<file path="src/rtl/serial_shift_in.sv">
// LSB-first shift register: each enabled bit enters at the MSB, so after
// DATA_W shifts the first bit received sits in bit 0.
module serial_shift_in #(
    parameter int unsigned DATA_W = 4
) (
    input  logic              clk_i,
    input  logic              rst_i,
    input  logic              clr_i,
    input  logic              en_i,
    input  logic              bit_i,
    output logic [DATA_W-1:0] data_o
);

    logic [DATA_W-1:0] shift_q, shift_d;

    // Next-state: clear has priority over shifting.
    always_comb begin
        shift_d = shift_q;
        if (clr_i) begin
            shift_d = '0;
        end else if (en_i) begin
            shift_d = {bit_i, shift_q[DATA_W-1:1]};
        end
    end

    // Shift register with synchronous reset.
    always_ff @(posedge clk_i) begin
        if (rst_i) begin
            shift_q <= '0;
        end else begin
            shift_q <= shift_d;
        end
    end

    assign data_o = shift_q;

endmodule

</file>
<file path="config.mk">
export PLATFORM = ihp-sg13g2
export DESIGN_NAME = serial_shift_in
export DESIGN_NICKNAME = d
export VERILOG_FILES = /design/src/rtl/serial_shift_in.sv
export SDC_FILE = /design/constraint.sdc
export NUM_CORES = 1
export LEC_CHECK = 0
export ABC_CLOCK_PERIOD_IN_PS = 800
export BUFFER_PORTS_ARGS = -buffer_cell sg13g2_buf_2
export CAP_MARGIN = 10
export CELL_PAD_IN_SITES_DETAIL_PLACEMENT = 1
export CELL_PAD_IN_SITES_GLOBAL_PLACEMENT = 1
export CORE_AREA = 18 18 81 84
export CTS_BUF_LIST = sg13g2_buf_8
export CTS_CLUSTER_DIAMETER = 30
export DETAILED_ROUTE_END_ITERATION = 12
export DIE_AREA = 0 0 99 102
export PLACE_DENSITY = 0.37
export SETUP_SLACK_MARGIN = 0.05
export SYNTH_ARGS = -nofsm -noshare
export SYNTH_HDL_FRONTEND = slang
export SYNTH_SLANG_ARGS = --single-unit
</file>
<file path="constraint.sdc">
create_clock -name clk_i -period 0.8 [get_ports clk_i]
set_input_delay 0 -clock clk_i [delete_from_list [all_inputs] [get_ports clk_i]]
set_output_delay 0 -clock clk_i [all_outputs]
set_load 0.005 [all_outputs]
</file>
* Word level (Yosys, flattened, before mapping)
Cells that the tools add are included.
** Cells by class
- Reductions and logical operators :: 1
** Operators with widths (count)
- OR reduction 2 bit :: 1
** Storage, ports and cells
- Bits of input ports :: 5
- Register bits :: 4

* Logic depth before layout (Yosys ltp)
Gate-level depths: netlist (run 1).
- Word-level depth :: 1
- Gate-level depth with buffers :: 2
- Depth with buffers taken out :: 2

* Worst setup path before layout (run 1)
OpenSTA, ideal clock, no wires.
- Path type :: reg2reg
- Start point :: register, netlist name data_o[3]
- End point :: register shift_q[3] (netlist: data_o[3])
- Clock period less this slack :: 423 ps
- Arrival time :: 299 ps
- Slack :: 377 ps
- Cell stages (with the launch flop) :: 3
- Path buffers :: 0
- Data required time :: 676 ps
- Cell sequence :: dfrbpq_1 -> nand2b_1 -> a21oi_1
** RTL lines
- to (signal assigned) :: line 31 : shift_q <= shift_d;
- to (decl) :: line 14 : logic [DATA_W-1:0] shift_q, shift_d;

==> metrics.md, run 1 <==
| Metric | Value |
|---|---|
| Status | completed |
| CTS max path bufs | 2 |
| Combinational fraction of design power | 3.0% |
| Initial DRC count | 4 |
| Filler cells | 313 |
| Clock power frac | 54.1% |
| CP top delay family | flip-flops |
| Synth top cells by count | a21oi_1 (4), dfrbpq_1 (4), nand2_1 (4), nand2b_1 (4) |
| WL/cell | 21.5 µm |
| TritonCTS clock tree | done |
| Slowest-stage cell, CP | dfrbpq_1 |
| Setup Viol. Count Final | 0 |
| First-pass GRT wire length | 1030 µm |
| HPWL Detailed | approximately 560 µm |
| Setup Skew | 0.0000775 ns |
| Distinct cells, synth | 6 |
| Initial core utilization | approximately 7.8% |
| Depth of the most critical reg-to-reg path | 2 |
| Cts hold-fix bufs | 0 |
| Max Clock Freq | approximately 2200 MHz |
| GR Util Metal3 | between 2 and 3% |
| Crit path arrival time | 0.45 ns |
| Metal4 Track Usage GR | 0% |
| Worst setup margin | 0.346 ns |
| Fin area | 479 µm² |
| Vias per cell | 4.78 |
| CTS clk-pin slew, worst paths | 0.02 ns |
| Setup crit start kind | flop |
| Fin crit period | 0.454 ns |
| Synth area leader | dfrbpq_1 |
| CTS H-tree lvls | 1 |
| Yosys reg bits | 4 |
| Synthesized area per cell | 17.4 µm² |
| Max-fanout violation count | 0 |
| Gate Count Post-Synth | 18 |
| Register-to-register path setup slack | approximately 0.35 ns |
| CP Depth | 2 |
| Gpl congestion | 0.470 |
| Die height | around 100 µm |
| Switching share of power | 12.8% |
| CTS resizes | 0 |
| Synth Flop Type | dfrbpq_1 |
| Net Switching | about 0.08 mW |
| Core ar. | 0.00401 mm² |
| Port Buffers | 8 |
| Final count of pins violating max slew | 0 |
| Cell Area, Placed | 408 µm² |
| R2R Path End | data_o[2]$_SDFFE_PP0P_ |
| Pwr Density | 1340 mW/mm² |
| Post-CTS Setup Inserts | 0 |
| WP buf/inv | 0 |
| Synthesized cell area | around 310 µm² |
| Max Cap Viol | 0 |
| Main area contributors after synthesis | dfrbpq_1 (62%), a21oi_1 (12%), nand2b_1 (12%) |
| Global-route track usage on Metal2 | 1.79% |
| Relative slew slack | 96.6% |
| Register share of total power | 42.9% |
| Seq/Total Area, Yosys | 62.4% |
| I/O pins | 9 |
| Critical path, cell by cell | nand2b_1 > a21oi_1 |
| Max rail drop VDD | 4.83 mV |
| Die outline width | between 90 and 100 µm |
| RSZ-0062 raised after global routing | no |
| Number of diodes | 0 |
| Ys Warns | 1 |
| Busiest layer in global routing | Metal3 |
| Final period util | roughly 57% |
| Critical Path Sink Type | flop |
| Vias | roughly 150 |
| Max Fanout on Critical Path | 3 |
| Pint | 0.559 mW |
| CTS Root Cell | buf_8 |
| Top-area cell type share of the netlist area | between 60% and 70% |
| Tapcell Cnt | 0 |
| CTS Sinks | 4 |
| Pre-CTS WS | 0.354 ns |
| Drt pass-1 iters | 2 |
| Crit Path Class | reg -> reg |
| Worst Setup EP | data_o[2]$_SDFFE_PP0P_ |
| Initial antenna violation count | 0 |
| Worst stage delay on the critical path | 0.19 ns |
| Die area | 0.0101 mm² |
| Crit path from | data_o[2]$_SDFFE_PP0P_ |
| Area delta synth->final | 52.6% |
| # DRC | 0 |
| Post-layout nets | 39 |
| Layout cell share with drive strength beyond 1 | 34.4% |
| Cell Rows | 17 |
| Total power | 0.641 mW |
| Gr ovfl total | 0 |
| DRT antenna net count | 0 |
| WP data required | 0.79 ns |
| Worst-skew pair later-pin latency | 0.12 ns |
| Largest net degree at the start of global routing | 9 |
| Number of buffers created by CTS | 3 |
| Worst slew pin tran | approximately 0.086 ns |
| Overall Global Routing Usage | under 10% |
| Leakage | ~220 nW |
| Vias in the first global route | 172 |
| Final wirelength | 687 µm |
| Hold Crit Class | in -> reg |
| Finished Core Util | 11.9% |
| R2R Path Start | data_o[2]$_SDFFE_PP0P_ |
| Final Hold Vio Count | 0 |
| Final TNS setup | 0 ns |
| Max reg flops | 4 |
how the worst min path moves through the flow:
stage,startpoint,endpoint,cells after the start
floorplan,en_i,data_o[2]$_SDFFE_PP0P_,2
global placement,bit_i,data_o[3]$_SDFFE_PP0P_,3
detailed placement,bit_i,data_o[3]$_SDFFE_PP0P_,3
CTS,bit_i,data_o[3]$_SDFFE_PP0P_,3
global route,bit_i,data_o[3]$_SDFFE_PP0P_,3
finish,bit_i,data_o[3]$_SDFFE_PP0P_,3
worst reg2reg max path: cells and delay by family, from the launching register on:
family / cells / stage delay (ns)
flops: 1 / 0.19
compound gates: 1 / 0.07
simple gates: 1 / 0.06
metal layers:
layer,share of wire [%],wire [µm]
Metal2,41,280
Metal3,59,406
Metal4,0,0
Metal5,0,0
cells in the final DEF, fill, tap and decap left out, drive strengths merged:
master / synthesis / layout
nand2: 4 / 4
dfrbpq: 4 / 4
nand2b: 4 / 4
or2: 1 / 1
a21oi: 4 / 4
buf: 0 / 11
tiehi: 1 / 4
kinds of logic after synthesis:
kind of cell | after synthesis | share of synthesized area [%]
AO/OA/AOI/OAI | 4 | 11.6
flip-flops | 4 | 62.4
AND/OR/NAND/NOR | 9 | 23.7
other | 1 | 2.31
per-stage QoR:
stage	hold WS [ns]	cells
after CTS	0.0554	32
after floorplan	0.103	21
final	0.0563	32
after global routing	0.0643	32
after detailed placement	0.179	29
after global placement	0.180	29
layout make-up:
cell class / instances / area, µm² / area share (%)
clock buffer: 3 / 70.8 / 14.8
multi-input combinational: 13 / 111 / 23.1
sequential: 4 / 196 / 40.9
tie: 4 / 29.0 / 6.06
timing repair buffer: 8 / 72.6 / 15.2
power groups by stage:
| stage | sequential (mW) | clock, mW | combinational, mW |
|---|---|---|---|
| 2_1_floorplan | 0.276 | 0 | 0.00844 |
| 3_3_place_gp | 0.277 | 0 | 0.0201 |
| 3_5_place_dp | 0.276 | 0 | 0.0199 |
| 4_1_cts | 0.275 | 0.353 | 0.0199 |
| 5_1_grt | 0.275 | 0.366 | 0.0218 |
| 6_report | 0.275 | 0.347 | 0.0194 |
Note: power is estimated with default switching activity, not from simulation.
==> run 2, diff against run 1 <==
--- a/config.mk
+++ b/config.mk
@@ -5,6 +5,7 @@
 export SDC_FILE = /design/constraint.sdc
 export NUM_CORES = 1
 export LEC_CHECK = 0
+export ABC_AREA = 1
 export ABC_CLOCK_PERIOD_IN_PS = 800
 export BUFFER_PORTS_ARGS = -buffer_cell sg13g2_buf_2
 export CAP_MARGIN = 10
@@ -15,7 +16,7 @@
 export CTS_CLUSTER_DIAMETER = 30
 export DETAILED_ROUTE_END_ITERATION = 12
 export DIE_AREA = 0 0 99 102
-export PLACE_DENSITY = 0.37
+export PLACE_DENSITY = 0.4
 export SETUP_SLACK_MARGIN = 0.05
 export SYNTH_ARGS = -nofsm -noshare
 export SYNTH_HDL_FRONTEND = slang
==> run 2 against run 1 <==
  * Utilization increased by 1.4 points
  * Global-route usage increased by 0.18 points
  * Clock-buffer cell count unchanged
  * Register-to-register slack got worse by 0.02 ns
  * Critical path depth increased by 2
  * Non-clock buffer count unchanged
  * Setup slack got worse by 0.025 ns
  * Synthesized cell count increased by 56%
  * Sequential power increased by 3%
  * Routed wire length increased by 7.9%
  * First-iteration DRC count increased to 3.0 times the previous value
==> metrics.md, run 2 <==
| Metric | Value |
|---|---|
| CTS clk-pin slew, worst paths | approximately 0.020 ns |
| Top-area cell type share of the netlist area | 52.7% |
| Fin crit period | 0.479 ns |
| Routed Metal2 length | 344 µm |
| Final count of pins violating max slew | 0 |
| # DRC | 0 |
| Die outline width | 99 µm |
| Die height | between 100 and 150 µm |
| WL/cell | 17.6 µm |
| CTS resizes | 0 |
| CTS H-tree lvls | 1 |
| Cts hold-fix bufs | 0 |
| Overall Global Routing Usage | 1.29% |
| Number of diodes | 0 |
| Drt pass-1 iters | 2 |
| Distinct cells, synth | 7 |
| Synth Flop Type | dfrbpq_1 |
| Max Used Layer | Metal3 |
| Max rail drop VDD | just under 5 mV |
| Port Buffers | 8 |
| Cell Area, Placed | 466 µm² |
| Synthesized cell area | 372 µm² |
| CTS Sinks | 4 |
| Max Clock Freq | 2090 MHz |
| Vias | 172 |
| CTS Root Cell | buf_8 |
| Fin area | 537 µm² |
| Hold Crit Depth | 4 |
| Final Hold Vio Count | 0 |
| Setup Skew | roughly 0.00015 ns |
| Area delta synth->final | 44.4% |
| DRT antenna net count | 0 |
| Die area | between 0.01 and 0.015 mm² |
| Seq/Total Area, Yosys | between 50% and 60% |
| Max reg flops | 4 |
| Setup crit start kind | flop |
| Max Cap Viol | 0 |
| Metal4 Wirelength | 0 µm |
| Initial core utilization | under 10% |
| Gate Count Post-Synth | 28 |
| TritonCTS clock tree | done |
| CTS max path bufs | 2 |
| R2R Path End | data_o[0]$_SDFFE_PP0P_ |
| Most common cell after layout, fill and taps aside | nand2_1 |
| Vias in the first global route | 198 |
| Net Switching | 0.0905 mW |
| Post-layout nets | 49 |
| RSZ-0062 raised after global routing | no |
| Ys Warns | 1 |
| Hold endpoint | data_o[1]$_SDFFE_PP0P_ |
| Critical Path Sink Type | flop |
| Max Fanout on Critical Path | 2 |
| Initial antenna violation count | 0 |
| Layout cell share with drive strength beyond 1 | 31.0% |
| Largest net degree at the start of global routing | 6 |
| Relative slew slack | 96.3% |
| Gpl congestion | around 0.48 |
| Final wirelength | roughly 740 µm |
| Synthesized area per cell | 13.3 µm² |
| Most numerous cell in the Yosys netlist | nand2_1 |
| Hold Crit Class | in -> reg |
| Clock power frac | 51.9% |
| Final TNS setup | 0 ns |
| Worst slew pin tran | approximately 0.094 ns |
| Synth top cells by count | nand2_1 (12), inv_1 (5), dfrbpq_1 (4), nor2b_1 (4) |
| Initial DRC count | 12 |
| Tapcell Cnt | 0 |
| Final period util | 59.9% |
| Cell Rows | 17 |
| Max-fanout violation count | 0 |
| Crit Path Class | reg -> reg |
| Leakage | 215 nW |
| Yosys reg bits | 4 |
| Routed wl Metal3 | 396 µm |
| I/O pins | 9 |
| Worst-skew pair later-pin latency | approximately 0.12 ns |
| Commonest non-fill, non-tap cells in the layout | nand2_1 (12), buf_2 (8), inv_1 (5) |
| Setup Viol. Count Final | 0 |
| Pwr Density | approximately 1200 mW/mm² |
| Pint | roughly 0.57 mW |
| Depth of the most critical reg-to-reg path | 4 |
| Gr ovfl total | 0 |
| Number of buffers created by CTS | 3 |
| Vias per cell | about 4.1 |
| Register share of total power | a little over two fifths |
| R2R Path Start | data_o[1]$_SDFFE_PP0P_ |
| Combinational fraction of design power | 5.7% |
| Hold Startpoint | clr_i |
| Switching share of power | 13.6% |
| Post-CTS Setup Inserts | 0 |
| Core ar. | 0.00401 mm² |
| Register-to-register path setup slack | ~0.32 ns |
| Main area contributors after synthesis | dfrbpq_1 (53%), nand2_1 (23%), nor2b_1 (9.8%) |
| Synth area leader | dfrbpq_1 |
| Status | completed |
| First-pass GRT wire length | 1230 µm |
| WP data required | 0.80 ns |
| Crit path arrival time | 0.47 ns |
run 2: cell types whose count changed after synthesis:
cell,before,now
nor2b_1,0,4
nand2_1,4,12
a21oi_1,4,0
inv_2,0,1
nand2b_1,4,0
or2_1,1,0
inv_1,0,5
nor2_2,0,1
run 2: power by group through the flow:
stage / registers, mW / clock network (mW) / logic, mW
after global placement: 0.283 / 0 / 0.0382
after CTS: 0.282 / 0.353 / 0.0386
after global routing: 0.283 / 0.368 / 0.0443
after floorplan: 0.283 / 0 / 0.0207
final: 0.282 / 0.345 / 0.0376
after detailed placement: 0.284 / 0 / 0.0382
run 2: cell type report:
class,instances,area (µm²)
tie cells,4,29.0
clock buffers,3,70.8
fillers,316,3470
flip-flops and latches,4,196
multi-input cells,17,134
repair buffers,8,72.6
inverters,6,34.5
run 2: how the worst max path moves through the flow:
| stage | from | endpoint | slack, ns |
|---|---|---|---|
| global route | data_o[1]$_SDFFE_PP0P_ | data_o[0]$_SDFFE_PP0P_ | 0.25 |
| CTS | data_o[3]$_SDFFE_PP0P_ | data_o[2]$_SDFFE_PP0P_ | 0.31 |
| finish | data_o[1]$_SDFFE_PP0P_ | data_o[0]$_SDFFE_PP0P_ | 0.32 |
| detailed placement | data_o[1]$_SDFFE_PP0P_ | data_o[0]$_SDFFE_PP0P_ | 0.32 |
| global placement | data_o[3]$_SDFFE_PP0P_ | data_o[2]$_SDFFE_PP0P_ | 0.33 |
| floorplan | data_o[3]$_SDFFE_PP0P_ | data_o[2]$_SDFFE_PP0P_ | 0.36 |
run 2: critical path, stage by stage, from the launching register on:
cell and delay (ns):
dfrbpq_1 0.17, inv_1 0.05, nand2_1 0.04, nand2_1 0.05
nor2b_1 0.05
run 2: per-stage QoR:
stage	cells	util (%)	setup slack (ns)	hold WS (ns)	total power, mW
final	42	13.4	0.321	0.0836	0.664
after global routing	42	13.4	0.248	0.102	0.695
after CTS	42	13.4	0.309	0.0856	0.673
after detailed placement	39	11.6	0.320	0.206	0.322
after global placement	39	11.6	0.326	0.207	0.322
after floorplan	31	-	0.360	0.120	0.304
run 2: layer usage:
layer | global-route usage, % | up-vias
Metal2 | 2.54 | 65
Metal3 | 2.60 | 0
Metal1 | - | 107
Metal4 | 0 | 0
Metal5 | 0 | -
run 2: kinds of logic (layout without fill, tap and decap cells):
logic type             count (synthesis)  in the layout  synth area share (%)
flip-flops                             4              4                  52.7
buffers and inverters                  6             17                  9.27
AND/OR/NAND/NOR                       17             17                  36.1
other                                  1              4                  1.95
